**config.mk**
```make
export PLATFORM = asap7
export DESIGN_NAME = trap_ctrl
export DESIGN_NICKNAME = d
export VERILOG_FILES = /design/src/rtl/trap_ctrl.sv
export SDC_FILE = /design/constraint.sdc
export NUM_CORES = 1
export LEC_CHECK = 0
export BUFFER_PORTS_ARGS = -buffer_cell BUFx4_ASAP7_75t_R
export CORE_MARGIN = 1
export CORE_UTILIZATION = 39
export CORNER = TC
export DETAILED_ROUTE_END_ITERATION = 12
export GPL_TIMING_DRIVEN = 0
export PLACE_DENSITY = 0.75
export RECOVER_POWER = 50
export SYNTH_ARGS = -nofsm -noshare
export SYNTH_HDL_FRONTEND = slang
export SYNTH_SLANG_ARGS = --single-unit
```
**constraint.sdc**
```tcl
# times in ps, capacitances in fF
create_clock -name clk -period 345 [get_ports clk]
set_clock_uncertainty 20 [all_clocks]
set_input_delay 51.75 -clock clk [delete_from_list [all_inputs] [get_ports clk]]
set_output_delay 51.75 -clock clk [all_outputs]
set_load 2 [all_outputs]
```
**src/rtl/trap_ctrl.sv**
```systemverilog
// -----------------------------------------------------------------------------
// trap_ctrl
//
// Trap and interrupt controller placed directly in front of the CSR file.
// It watches the execute stage for ecall/mret and for the two level-sensitive
// machine interrupts (external, timer). When it takes one of them it holds the
// whole pipeline, performs a single-cycle control write of mstatus/mepc into
// the CSR file and then redirects the PC to the trap vector or back to mepc.
//
// Sequence for an accepted event (bus idle):
//   N   : IDLE, event detected, hold_o=1, instruction is not committed
//   N+1 : WRITE_CSR, csr_we_o=csr_ctrl_we_o=1 with new mstatus/mepc/mie
//   N+2 : JUMP, jump_o=1 with jump_addr_o
//   N+3 : IDLE again, hold_o released
// An outstanding load/store inserts WAIT_BUS cycles between IDLE and WRITE_CSR.
//
// Parameters
//   RESET_CAUSE   reset value of cause_o
//
// Ports
//   clk            clock
//   rst_n          synchronous active-low reset
//   irq_ext_i      external interrupt request (level)
//   irq_timer_i    timer interrupt request (level)
//   ecall_i        ecall in execute stage, qualified by inst_valid_i
//   mret_i         mret in execute stage, qualified by inst_valid_i
//   inst_valid_i   execute stage holds a real instruction
//   inst_addr_i    PC of the execute-stage instruction
//   bus_busy_i     load/store transaction outstanding
//   mstatus_i      current mstatus from CSR file
//   mepc_i         current mepc from CSR file
//   mtvec_i        current mtvec from CSR file
//   mie_i          current mie from CSR file
//   hold_o         stall the whole pipeline
//   jump_o         one-cycle PC redirect + flush
//   jump_addr_o    redirect target
//   csr_we_o       CSR write enable
//   csr_ctrl_we_o  select control-write values in the CSR file
//   mstatus_o      mstatus value for the control write
//   mepc_o         mepc value for the control write
//   mie_o          mie value for the control write
//   cause_o        cause of the last trap taken (feeds mcause later)
// -----------------------------------------------------------------------------
module trap_ctrl #(
   parameter logic [31:0] RESET_CAUSE = 32'h0000_0000
) (
   input  logic        clk,
   input  logic        rst_n,
   input  logic        irq_ext_i,
   input  logic        irq_timer_i,
   input  logic        ecall_i,
   input  logic        mret_i,
   input  logic        inst_valid_i,
   input  logic [31:0] inst_addr_i,
   input  logic        bus_busy_i,
   input  logic [31:0] mstatus_i,
   input  logic [31:0] mepc_i,
   input  logic [31:0] mtvec_i,
   input  logic [31:0] mie_i,
   output logic        hold_o,
   output logic        jump_o,
   output logic [31:0] jump_addr_o,
   output logic        csr_we_o,
   output logic        csr_ctrl_we_o,
   output logic [31:0] mstatus_o,
   output logic [31:0] mepc_o,
   output logic [31:0] mie_o,
   output logic [31:0] cause_o
);

   // ---------------------------------------------------------------------------
   // Constants
   // ---------------------------------------------------------------------------
   localparam logic [31:0] CAUSE_ECALL = 32'd11;
   localparam logic [31:0] CAUSE_EXT   = 32'h8000_000B;
   localparam logic [31:0] CAUSE_TIMER = 32'h8000_0007;

   // Bit positions inside mstatus / mie
   localparam int MSTATUS_MIE  = 3;
   localparam int MSTATUS_MPIE = 7;
   localparam int MIE_MTIE     = 7;
   localparam int MIE_MEIE     = 11;

   // Vector base is word aligned; the low two bits are the mode field.
   localparam logic [31:0] MTVEC_BASE_MASK = 32'hFFFF_FFFC;

   typedef enum logic [1:0] {
      ST_IDLE      = 2'b00,
      ST_WAIT_BUS  = 2'b01,
      ST_WRITE_CSR = 2'b10,
      ST_JUMP      = 2'b11
   } state_e;

   // ---------------------------------------------------------------------------
   // mstatus transforms
   // ---------------------------------------------------------------------------
   // Trap entry: save MIE into MPIE and disable interrupts, so the handler
   // starts with MIE=0 and a still-asserted level irq cannot re-trap at once.
   function automatic logic [31:0] mstatus_on_trap(input logic [31:0] ms);
      logic [31:0] r;
      r               = ms;
      r[MSTATUS_MPIE] = ms[MSTATUS_MIE];
      r[MSTATUS_MIE]  = 1'b0;
      return r;
   endfunction

   // Trap return: restore MIE from MPIE and set MPIE.
   function automatic logic [31:0] mstatus_on_mret(input logic [31:0] ms);
      logic [31:0] r;
      r               = ms;
      r[MSTATUS_MIE]  = ms[MSTATUS_MPIE];
      r[MSTATUS_MPIE] = 1'b1;
      return r;
   endfunction

   // ---------------------------------------------------------------------------
   // State and latched event context
   // ---------------------------------------------------------------------------
   state_e      state_q,      state_d;
   logic        is_mret_q,    is_mret_d;    // 1: sequence is an mret, 0: a trap
   logic [31:0] epc_q,        epc_d;        // PC of the interrupted instruction
   logic [31:0] trap_cause_q, trap_cause_d; // cause pending for cause_o
   logic [31:0] cause_q,      cause_d;

   // ---------------------------------------------------------------------------
   // Event detection (only meaningful in IDLE)
   // ---------------------------------------------------------------------------
   logic mret_ev_s;
   logic ecall_ev_s;
   logic ext_ev_s;
   logic timer_ev_s;
   logic accept_s;

   assign mret_ev_s  = inst_valid_i & mret_i;
   assign ecall_ev_s = inst_valid_i & ecall_i;
   assign ext_ev_s   = inst_valid_i & irq_ext_i & mstatus_i[MSTATUS_MIE]
                       & mie_i[MIE_MEIE];
   assign timer_ev_s = inst_valid_i & irq_timer_i & mstatus_i[MSTATUS_MIE]
                       & mie_i[MIE_MTIE];
   assign accept_s   = mret_ev_s | ecall_ev_s | ext_ev_s | timer_ev_s;

   // Next-state logic and latching of the event context
   always_comb begin
      state_d      = state_q;
      is_mret_d    = is_mret_q;
      epc_d        = epc_q;
      trap_cause_d = trap_cause_q;
      cause_d      = cause_q;

      case (state_q)
         ST_IDLE: begin
            if (accept_s) begin
               is_mret_d = mret_ev_s;
               epc_d     = inst_addr_i;
               // Priority mret > ecall > ext > timer; mret keeps the old cause.
               if (mret_ev_s) begin
                  trap_cause_d = trap_cause_q;
               end else if (ecall_ev_s) begin
                  trap_cause_d = CAUSE_ECALL;
               end else if (ext_ev_s) begin
                  trap_cause_d = CAUSE_EXT;
               end else begin
                  trap_cause_d = CAUSE_TIMER;
               end
               state_d = bus_busy_i ? ST_WAIT_BUS : ST_WRITE_CSR;
            end else begin
               state_d = ST_IDLE;
            end
         end
         ST_WAIT_BUS: begin
            if (bus_busy_i) begin
               state_d = ST_WAIT_BUS;
            end else begin
               state_d = ST_WRITE_CSR;
            end
         end
         ST_WRITE_CSR: begin
            state_d = ST_JUMP;
         end
         ST_JUMP: begin
            state_d = ST_IDLE;
         end
         default: begin
            state_d = ST_IDLE;
         end
      endcase

      // WRITE_CSR lasts a single cycle and is only reached from IDLE or
      // WAIT_BUS, so state_d==WRITE_CSR marks the entry edge.
      if ((state_d == ST_WRITE_CSR) && !is_mret_d) begin
         cause_d = trap_cause_d;
      end else begin
         cause_d = cause_q;
      end
   end

   // State and context registers with synchronous reset
   always_ff @(posedge clk) begin
      if (!rst_n) begin
         state_q      <= ST_IDLE;
         is_mret_q    <= 1'b0;
         epc_q        <= 32'h0000_0000;
         trap_cause_q <= 32'h0000_0000;
         cause_q      <= RESET_CAUSE;
      end else begin
         state_q      <= state_d;
         is_mret_q    <= is_mret_d;
         epc_q        <= epc_d;
         trap_cause_q <= trap_cause_d;
         cause_q      <= cause_d;
      end
   end

   // Output decode from the state register
   always_comb begin
      hold_o        = 1'b0;
      jump_o        = 1'b0;
      jump_addr_o   = 32'h0000_0000;
      csr_we_o      = 1'b0;
      csr_ctrl_we_o = 1'b0;
      mstatus_o     = 32'h0000_0000;
      mepc_o        = 32'h0000_0000;
      mie_o         = 32'h0000_0000;

      case (state_q)
         ST_IDLE: begin
            // Stall in the detect cycle so the instruction is not committed;
            // suppressed while reset is asserted so reset shows all-zero.
            hold_o = accept_s & rst_n;
         end
         ST_WAIT_BUS: begin
            hold_o = 1'b1;
         end
         ST_WRITE_CSR: begin
            hold_o        = 1'b1;
            csr_we_o      = 1'b1;
            csr_ctrl_we_o = 1'b1;
            mie_o         = mie_i;
            if (is_mret_q) begin
               mstatus_o = mstatus_on_mret(mstatus_i);
               mepc_o    = mepc_i;
            end else begin
               mstatus_o = mstatus_on_trap(mstatus_i);
               mepc_o    = epc_q;
            end
         end
         ST_JUMP: begin
            hold_o = 1'b1;
            jump_o = 1'b1;
            // mepc_i already reflects any write made in WRITE_CSR.
            if (is_mret_q) begin
               jump_addr_o = mepc_i;
            end else begin
               jump_addr_o = mtvec_i & MTVEC_BASE_MASK;
            end
         end
         default: begin
            hold_o = 1'b0;
         end
      endcase
   end

   assign cause_o = cause_q;

endmodule
```
==> out/summary.txt, run 1 <==
Slowest stage delay, CP: 58 ps
Avg Inst Size Synth: 0.116 sq um
M3 wire len: 1040 um
Final Critical Period: 349 ps
Final worst slack: -3.51 ps
Chip Height: 16.2 um
Num CTS Buffers: 9
Clock insertion delay at the later pin of the skew report: 65 ps
CTS Root Cell: BUFx4
First-pass GRT wire length: 3700 um
Fillers: 1021
Detailed Place HPWL: 1940 um
Failing checks: negative setup slack
DR pass1 iterations: 4
Clk slew on worst S/H paths: 29 ps
GRT Resource Usage Total: 11.0%
Total Wirelength: 2470 um
CTS tree: built
Placed cell count: 1106
Cells after Synth: 675
Cell Count, Final, Fillers Out: 1164
Status: finished with violations
Warnings, synthesis: 1
DR iter-0 viols: 198
Congestion Overflow GR: 0
Least-Margin Pin Slew: 105 ps
Synthesized area: 78.2 sq um
Max_cap viols: 0
Crit path max-delay family: buffers and inverters
Syn nets: 843
Maximum VDD drop: 3050 uV
Wire length on M2: 962 um
Die width: 16.2 um
LEAKAGE: 148 nW
Startpoint Class: register
Post-route cell area: 125 sq um
Pre-CTS setup slack: 5.27 ps
Ant. Diodes: 0
Critical path's slowest cell: DFFHQNx1
Starting density of the core: 39.5%
Core Region: 198 sq um
Final core utilization: 63.3%
CP endpoint kind: output pin
Number of global-route vias before repair: 6921
Number of vias per cell: 6.53
WS Path Type: reg2out
Vias: 7601
Area delta synth->final: 60.0%
Clock buffer depth: 2
Full die area: 261 sq um
Placed cell areas: 115 sq um
HP Class: in2reg
Uppermost layer routed: M5
WP buf/inv: 5
Fin. max-slew vios: 0
Worst endpoint data arrival time: 277 ps
Max frequency: 2870 MHz
CTS H-tree depth: 3
Antenna violation net count after detailed routing: 0
Drc violations: 0
RePlAce Congestion: 0.612
Ports: 332
DR WL M4: 270 um
Nets: 1224
RSZ-0062 raised after global routing: yes
Clk sinks: 99
Largest net degree at the start of global routing: 17
Seq cells post-synth: 99
Setup TNS: -26.6 ps
Cell variety after synth: 24
Required @ worst endpoint: 273 ps
PwrDens: 7630 nW/um^2
Cell Rows: 52
Sequential area share after synthesis: 36.9%
Final Hold Viols: 0
Average wire per standard cell: 2.12 um
Cells along the critical path: BUFx6f > INVx5 > BUFx12f > BUFx12f > AND2x4 > AO21x1 > AND2x2 > BUFx6f
Critical path peak fanout: 7
Setup-failing EPs final: 21
PortBufs: 327
Normalized max-slew margin: 67.3%
Fraction of layout cells with a size suffix above 1: 58.8%
Final period util: 101%
## per-stage QoR
step           hold WS [ps]  total power [mW]
6_report               13.9             0.955
5_1_grt                9.92             0.984
4_1_cts              0.0892             0.954
3_5_place_dp           35.9             0.725
3_3_place_gp           36.0             0.723
2_1_floorplan          34.6             0.601
## cell families (layout without fill, tap and decap cells)
kind of cell	after synthesis	count (layout)	share of synthesized area, %
flip-flops	99	99	36.9
buffers and inverters	134	519	10.6
AND/OR/NAND/NOR	270	270	30.5
AO/OA/AOI/OAI	172	172	22.0
## metal layers
metal  GRT usage [%]  vias to the layer above
M1                 -                     2972
M2              26.0                     3834
M3              19.4                      584
M4              3.45                      211
M5              5.43                        0
M6                 0                        0
M7                 0                        -
## area by class of cell
type / count / area [sq um] / share of cell area [%]
Timing Repair inverter: 1 / 0.0583 / 0.0466
Inverter: 72 / 3.25 / 2.60
Buffer: 61 / 6.05 / 4.83
Multi-Input combinational cell: 442 / 42.5 / 34.0
Timing Repair Buffer: 370 / 39.2 / 31.3
Tap cell: 104 / 3.03 / 2.42
Sequential cell: 99 / 28.9 / 23.1
Clock inverter: 3 / 0.525 / 0.419
Clock buffer: 12 / 1.63 / 1.30
## sequential cells by signal, indices dropped and copies added, names as in the netlist
signal and flops:
state_q 2, cause_o 32, epc_q 32, is_mret_q 1, trap_cause_q 32
## timing repair
action	in CTS	in global routing
endpoints found under the setup margin	129	67
endpoints found under the hold margin	22	13
resized for setup	161	18
pin swaps	23	4
setup buffers	5	1
hold buffers	21	13
gates cloned	3	1
## report_power, final
part / switching (mW) / internal [mW] / total, mW
clock: 0.119 / 0.0969 / 0.216
combinational: 0.148 / 0.204 / 0.352
sequential: 0.0120 / 0.375 / 0.387
total: 0.279 / 0.676 / 0.955
## Yosys cell counts
master    instances  area [sq um]
AO22x1            1         0.131
DFFHQNx1         99          28.9
NOR2x1           57          4.99
OAI21x1           1         0.117
AO21x1           97          8.49
NAND2x1          35          3.06
OR3x1             3         0.262
BUFx6f            8          1.17
AO32x1            1         0.117
AND2x2          100          8.75
OA21x2            6         0.612
NAND3x1           1         0.160
AND2x4            1         0.146
NAND2x2           1         0.146
AND4x1            2         0.204
BUFx2            52          3.79
AOI22x1           1         0.146
OR2x2             1        0.0875
AND4x2            1         0.117
AOI21x1           2         0.233
AND3x1           68          5.95
BUFx3             2         0.175
INVx1            72          3.15
OA211x2          63          7.35
## path summary, 6_finish.rpt
| kind | from | end | slack, ps | cells after the start |
|---|---|---|---|---|
| hold / removal | bus_busy_i | state_q[0]$_SDFF_PN0_ | 14 | 3 |
| setup / recovery | is_mret_q$_SDFF_PN0_ | jump_addr_o[17] | -4 | 8 |
| hold reg to reg | trap_cause_q[24]$_SDFF_PN0_ | trap_cause_q[24]$_SDFF_PN0_ | 36 | 1 |
| setup reg to reg | is_mret_q$_SDFF_PN0_ | cause_o[14]$_SDFFE_PN0P_ | 23 | 8 |
## tightest hold or removal path: stages
cell and delay (ps):
BUFx2 16, BUFx4 25, OA21x2 23
## placed cells by master, fill, tap and decap left out, drive strengths merged, types with 6 or more instances in the layout
cell    instances
BUF           443
NOR2           57
AND3           68
AO21           97
INV            75
AND2          101
OA21            6
OA211          63
NAND2          36
DFFHQN         99
No activity file was read; power rests on OpenSTA's default activity.
==> inputs of run 2 (changes only) <==
- CELL_PAD_IN_SITES_DETAIL_PLACEMENT: default -> 1
- CELL_PAD_IN_SITES_GLOBAL_PLACEMENT: default -> 1
- CORE_UTILIZATION: 39 -> 34
- PLACE_DENSITY: 0.75 -> 0.87
- RECOVER_POWER: 50 -> 100
==> run 2 against run 1 <==
  * The run still ends with negative setup slack unresolved
  * Wire length rose by 17%
  * Count of clock-buffer cells in the layout fell by 1
  * Utilization fell by 6.8 points
  * Largest cell class unchanged
  * Highest routed layer unchanged
==> out/summary.txt, run 2 (synthesis results as in run 1) <==
Most frequent cells in the layout: BUFx4 (275), DFFHQNx1 (98), AO21x1 (97), BUFx2 (73)
Clock insertion delay at the later pin of the skew report: 70 ps (+5 ps)
Total Wirelength: 2890 um (+17%)
Full die area: 295 sq um (+13%)
Chip Height: 17.2 um (+6.2%)
Ant. Diodes: 0 (unchanged)
Detailed Place HPWL: 2150 um (+11%)
M3 wire len: 1340 um (+28%)
Number of global-route vias before repair: 7608 (+9.9%)
PortBufs: 327 (unchanged)
Ports: 332 (unchanged)
Core Region: 225 sq um (+13%)
Die width: 17.2 um (+6.2%)
Total power: 0.971 mW (+1.7%)
Fin. max-slew vios: 0 (unchanged)
Clk slew on worst S/H paths: 30 ps (about the same)
DR pass1 iterations: 3 (-1)
Worst endpoint data arrival time: 282 ps (+5 ps)
DR WL M4: 271 um (+0.37%)
CTS tree: built
Maximum VDD drop: 2440 uV (-20%)
Number of vias per cell: 6.59 (+0.98%)
RSZ-0062 raised after global routing: yes
Average wire per standard cell: 2.47 um (+16%)
Cell Rows: 55 (+5.8%)
Required @ worst endpoint: 273 ps (about the same)
Antenna violation net count after detailed routing: 0 (unchanged)
Nets: 1225 (+0.082%)
Final period util: 103% (+1.5 points)
Final Hold Viols: 0 (unchanged)
Congestion Overflow GR: 0 (unchanged)
CP endpoint kind: output pin
Critical path peak fanout: 5 (-2)
GRT Resource Usage Total: 11.3% (+0.25 points)
Most common cell after layout, fill and taps aside: BUFx4
Final Critical Period: 354 ps (+5.16 ps)
WS Path Type: reg2out
Clk sinks: 99 (unchanged)
First-pass GRT wire length: 4250 um (+15%)
HP Class: in2reg
Num CTS Buffers: 9 (unchanged)
Startpoint Class: register
Max frequency: 2830 MHz (-1.5%)
Least-Margin Pin Slew: 105 ps (+0.308 ps)
Max_cap viols: 0 (unchanged)
Failing checks: negative setup slack
Largest net degree at the start of global routing: 19 (+2)
DR iter-0 viols: 120 (-39%)
CTS H-tree depth: 3 (unchanged)
Drc violations: 0 (unchanged)
Vias: 7728 (+1.7%)
Setup-failing EPs final: 59 (+180%)
RePlAce Congestion: 0.607 (-0.87%)
Worst hold slack: 12.9 ps (-1.04 ps)
Fraction of layout cells with a size suffix above 1: 58.9% (+0.078 points)
Normalized max-slew margin: 67.2% (-0.096 points)
Final worst slack: -8.67 ps (-5.16 ps)
Status: finished with violations
PwrDens: 7660 nW/um^2 (+0.39%)
Wire length on M2: 1070 um (+11%)
Fillers: 1675 (+64%)
Area delta synth->final: 62.1%
Starting density of the core: 34.8% (-4.7 points)
CTS Root Cell: BUFx4
Clock buffer depth: 2 (unchanged)
LEAKAGE: 151 nW (+1.9%)
==> run 2: repair_timing <==
action | in CTS | in global routing
endpoints found under the hold margin | 34 | 1
gates resized for setup | 163 | 43
hold buffers | 33 | 1
setup buffers | 6 | 2
endpoints found under the setup margin | 129 | 70
pin swaps | 24 | 6
cloned | 3 | 0
==> run 2: critical path: stages, from the launching register on <==
cell	delay [ps]
DFFHQNx1	58
BUFx6f	21
INVx5	8
BUFx12f	20
BUFx12f	20
AND2x4	19
AO21x1	25
AND2x2	22
BUFx6f	17
==> run 2: metrics by stage <==
stage / setup slack [ps] / instances / instance area (sq um) / utilization (%) / TNS, ps
floorplan: 55.9 / 675 / 78.2 / - / 0
global placement: 3.34 / 1112 / 115 / 51.1 / 0
detailed placement: 0.410 / 1112 / 115 / 51.1 / 0
CTS: -9.94 / 1169 / 126 / 56.0 / -359
global route: -22.4 / 1172 / 127 / 56.5 / -1089
finish: -8.67 / 1172 / 127 / 56.5 / -212
==> run 2: layout make-up <==
class	instances	area, sq um	area share [%]
clock buffer	11	1.47	1.16
clock inverter	5	1.17	0.920
inverter	72	3.25	2.56
tap	110	3.21	2.53
buffer	61	5.95	4.69
timing repair buffer	372	40.0	31.6
multi-input combinational	442	42.8	33.8
sequential	99	28.9	22.8
==> run 2: final timing paths <==
check	start	to	slack, ps	cells after the start
hold reg to reg	trap_cause_q[28]$_SDFF_PN0_	trap_cause_q[28]$_SDFF_PN0_	36	1
setup / recovery	is_mret_q$_SDFF_PN0_	jump_addr_o[22]	-9	8
setup reg to reg	is_mret_q$_SDFF_PN0_	cause_o[18]$_SDFFE_PN0P_	23	8
hold / removal	bus_busy_i	state_q[0]$_SDFF_PN0_	13	3
==> run 2: routing by layer <==
metal  vias up  part of all wire (%)  GRT usage (%)
M1        2975                     -              -
M2        3975                    37           24.4
M3         545                    46           21.4
M4         233                   9.4           4.41
M5           0                   7.2           5.02
M6           0                     0              0
M7           -                     0              0
==> run 2: report_power, final <==
part | switching [mW] | total, mW | internal [mW]
combinational | 0.154 | 0.360 | 0.206
clock | 0.131 | 0.223 | 0.0923
sequential | 0.0125 | 0.387 | 0.375
==> inputs of run 3 (changes only) <==
- CTS_CLUSTER_SIZE: default -> 16
- RECOVER_POWER: 100 -> default
==> run 3 against run 2 <==
  * The flow still finishes with violations (negative setup slack)
  * Clock power about the same
  * Flip-flop and latch count unchanged
  * Largest cell class unchanged
  * Combinational power about the same
==> out/summary.txt, run 3 (synthesis results as in run 1) <==
Status: finished with violations
Failing checks: negative setup slack
Chip Height: 17.2 um (unchanged)
Clk sinks: 99 (unchanged)
Fraction of layout cells with a size suffix above 1: 58.9% (+0.094 points)
Number of vias per cell: 6.58 (-0.16%)
Core Region: 225 sq um (unchanged)
Num CTS Buffers: 9 (unchanged)
Cells along the critical path: BUFx6f > INVx5 > BUFx12f > BUFx12f > AND2x4 > AO21x1 > AND2x2 > BUFx6f
Hold path startpoint: bus_busy_i
GRT Resource Usage Total: 11.3% (unchanged)
Net Sw Frac: 30.6% (about the same)
CTS Root Cell: BUFx4
Ports: 332 (unchanged)
Detailed Place HPWL: 2150 um (unchanged)
RePlAce Congestion: 0.607 (unchanged)
HP Class: in2reg
Fin. max-slew vios: 0 (unchanged)
Total Wirelength: 2890 um (-0.17%)
PwrDens: 7660 nW/um^2 (about the same)
Setup-failing EPs final: 58 (-1.7%)
Least-Margin Pin Slew: 107 ps (+2.46 ps)
Average wire per standard cell: 2.46 um (-0.17%)
Post-route cell area: 127 sq um (+0.33%)
Area delta synth->final: 62.6%
Max_cap viols: 0 (unchanged)
Largest net degree at the start of global routing: 19 (unchanged)
Critical path peak fanout: 5 (unchanged)
First-pass GRT wire length: 4250 um (unchanged)
LEAKAGE: 152 nW (+0.53%)
PortBufs: 327 (unchanged)
Ant. Diodes: 0 (unchanged)
Hold Crit Endpoint: state_q[0]$_SDFF_PN0_
Most frequent cells in the layout: BUFx4 (275), DFFHQNx1 (98), AO21x1 (97), BUFx6f (71), INVx1 (70)
Clock share of power: 22.9% (about the same)
Number of global-route vias before repair: 7608 (unchanged)
DR iter-0 viols: 124 (+3.3%)
Most common cell after layout, fill and taps aside: BUFx4
CP endpoint kind: output pin
Worst endpoint data arrival time: 281 ps (about the same)
Starting density of the core: 34.8% (unchanged)
Placed cell areas: 115 sq um (unchanged)
DR pass1 iterations: 3 (unchanged)
Reg-to-Reg Start: is_mret_q$_SDFF_PN0_
Clock insertion delay at the later pin of the skew report: 70 ps (about the same)
CTS tree: built
Nets: 1225 (unchanged)
Cell count of the worst reg-to-reg path: 8 (unchanged)
FF-to-FF End: cause_o[23]$_SDFFE_PN0P_
Antenna violation net count after detailed routing: 0 (unchanged)
Startpoint Class: register
Final Critical Period: 353 ps (-0.441 ps)
Setup TNS: -183 ps (+29.1 ps)
Drc violations: 0 (unchanged)
Congestion Overflow GR: 0 (unchanged)
Final Hold Viols: 0 (unchanged)
Maximum VDD drop: 2430 uV (-0.32%)
Final period util: 102% (-0.13 points)
Critical path's slowest cell: DFFHQNx1
Clock buffer depth: 2 (unchanged)
Reg2reg setup slack: 22 ps (about the same)
RSZ-0062 raised after global routing: yes
Cell Rows: 55 (unchanged)
Final worst slack: -8.23 ps (+0.441 ps)
Worst hold slack: 12.8 ps (-0.0178 ps)
Normalized max-slew margin: 66.5% (-0.77 points)
Final core utilization: 56.6% (+0.19 points)
Part of the power in combinational logic: 37.3% (+0.2 points)
Required @ worst endpoint: 273 ps (about the same)
Hold Path Depth: 3 (unchanged)
Sw Pwr: 0.298 mW (+0.22%)
WS Path Type: reg2out
Max frequency: 2830 MHz (+0.12%)
Full die area: 295 sq um (unchanged)
Pre-CTS setup slack: 0.410 ps (unchanged)
Die width: 17.2 um (unchanged)
Clk slew on worst S/H paths: 30 ps (about the same)
Seq pwr share: 39.8% (about the same)
CTS H-tree depth: 3 (unchanged)
Pint: 0.676 mW (+0.35%)
Fillers: 1671 (-0.24%)
Slowest stage delay, CP: 58 ps (about the same)
Vias: 7716 (-0.16%)
[run 3: worst max-delay path: cells and delay by family, from the launching register on]
kind | cells | cell delay, ps
buffers and inverters | 5 | 87
AND/OR/NAND/NOR | 2 | 41
AO/OA/AOI/OAI | 1 | 25
flip-flops | 1 | 58
[run 3: power groups by stage]
stage	combinational, mW	clock [mW]	sequential (mW)
3_3_place_gp	0.323	0	0.402
4_1_cts	0.356	0.225	0.387
5_1_grt	0.379	0.234	0.389
2_1_floorplan	0.201	0	0.401
6_report	0.363	0.223	0.387
3_5_place_dp	0.326	0	0.402
[run 3: metrics by stage]
stage,std cells,power [mW]
2_1_floorplan,675,0.601
3_3_place_gp,1112,0.725
3_5_place_dp,1112,0.728
4_1_cts,1169,0.969
5_1_grt,1172,1.00
6_report,1172,0.974
[run 3: worst max-delay path by stage]
stage                    startpoint              end  slack, ps  cells after the start
3_5_place_dp   is_mret_q$_SDFF_PN0_       mepc_o[30]        0.4                      8
4_1_cts        is_mret_q$_SDFF_PN0_  jump_addr_o[22]        -10                      8
5_1_grt        is_mret_q$_SDFF_PN0_  jump_addr_o[22]        -22                      8
6_report       is_mret_q$_SDFF_PN0_  jump_addr_o[22]         -8                      8
3_3_place_gp   is_mret_q$_SDFF_PN0_       mepc_o[30]          3                      8
2_1_floorplan  is_mret_q$_SDFF_PN0_  jump_addr_o[28]         56                      7
[run 3: per-layer routing]
metal	vias up	GRT usage, %	wire length [um]	part of all wire (%)
M1	2975	-	-	-
M2	3959	24.4	1070	37
M3	552	21.4	1330	46
M4	230	4.41	273	9.5
M5	0	5.02	208	7.2
M6	0	0	0	0
M7	-	0	0	0
[run 3: final cells by class]
class / instances / area, sq um / share of cell area [%]
Multi-Input combinational cell: 442 / 42.9 / 33.7
Timing Repair Buffer: 372 / 40.1 / 31.5
Clock inverter: 5 / 1.17 / 0.917
Inverter: 72 / 3.25 / 2.56
Clock buffer: 11 / 1.47 / 1.16
Sequential cell: 99 / 28.9 / 22.7
Tap cell: 110 / 3.21 / 2.52
Buffer: 61 / 6.18 / 4.86
[run 3: what timing repair did]
item / 4_1_cts / 5_1_grt
hold endpoints to repair: 34 / 1
resized for setup: 163 / 43
hold buffers: 33 / 1
setup buffers: 6 / 2
setup endpoints to repair: 129 / 70
pin swaps: 24 / 6
cloned: 3 / 0
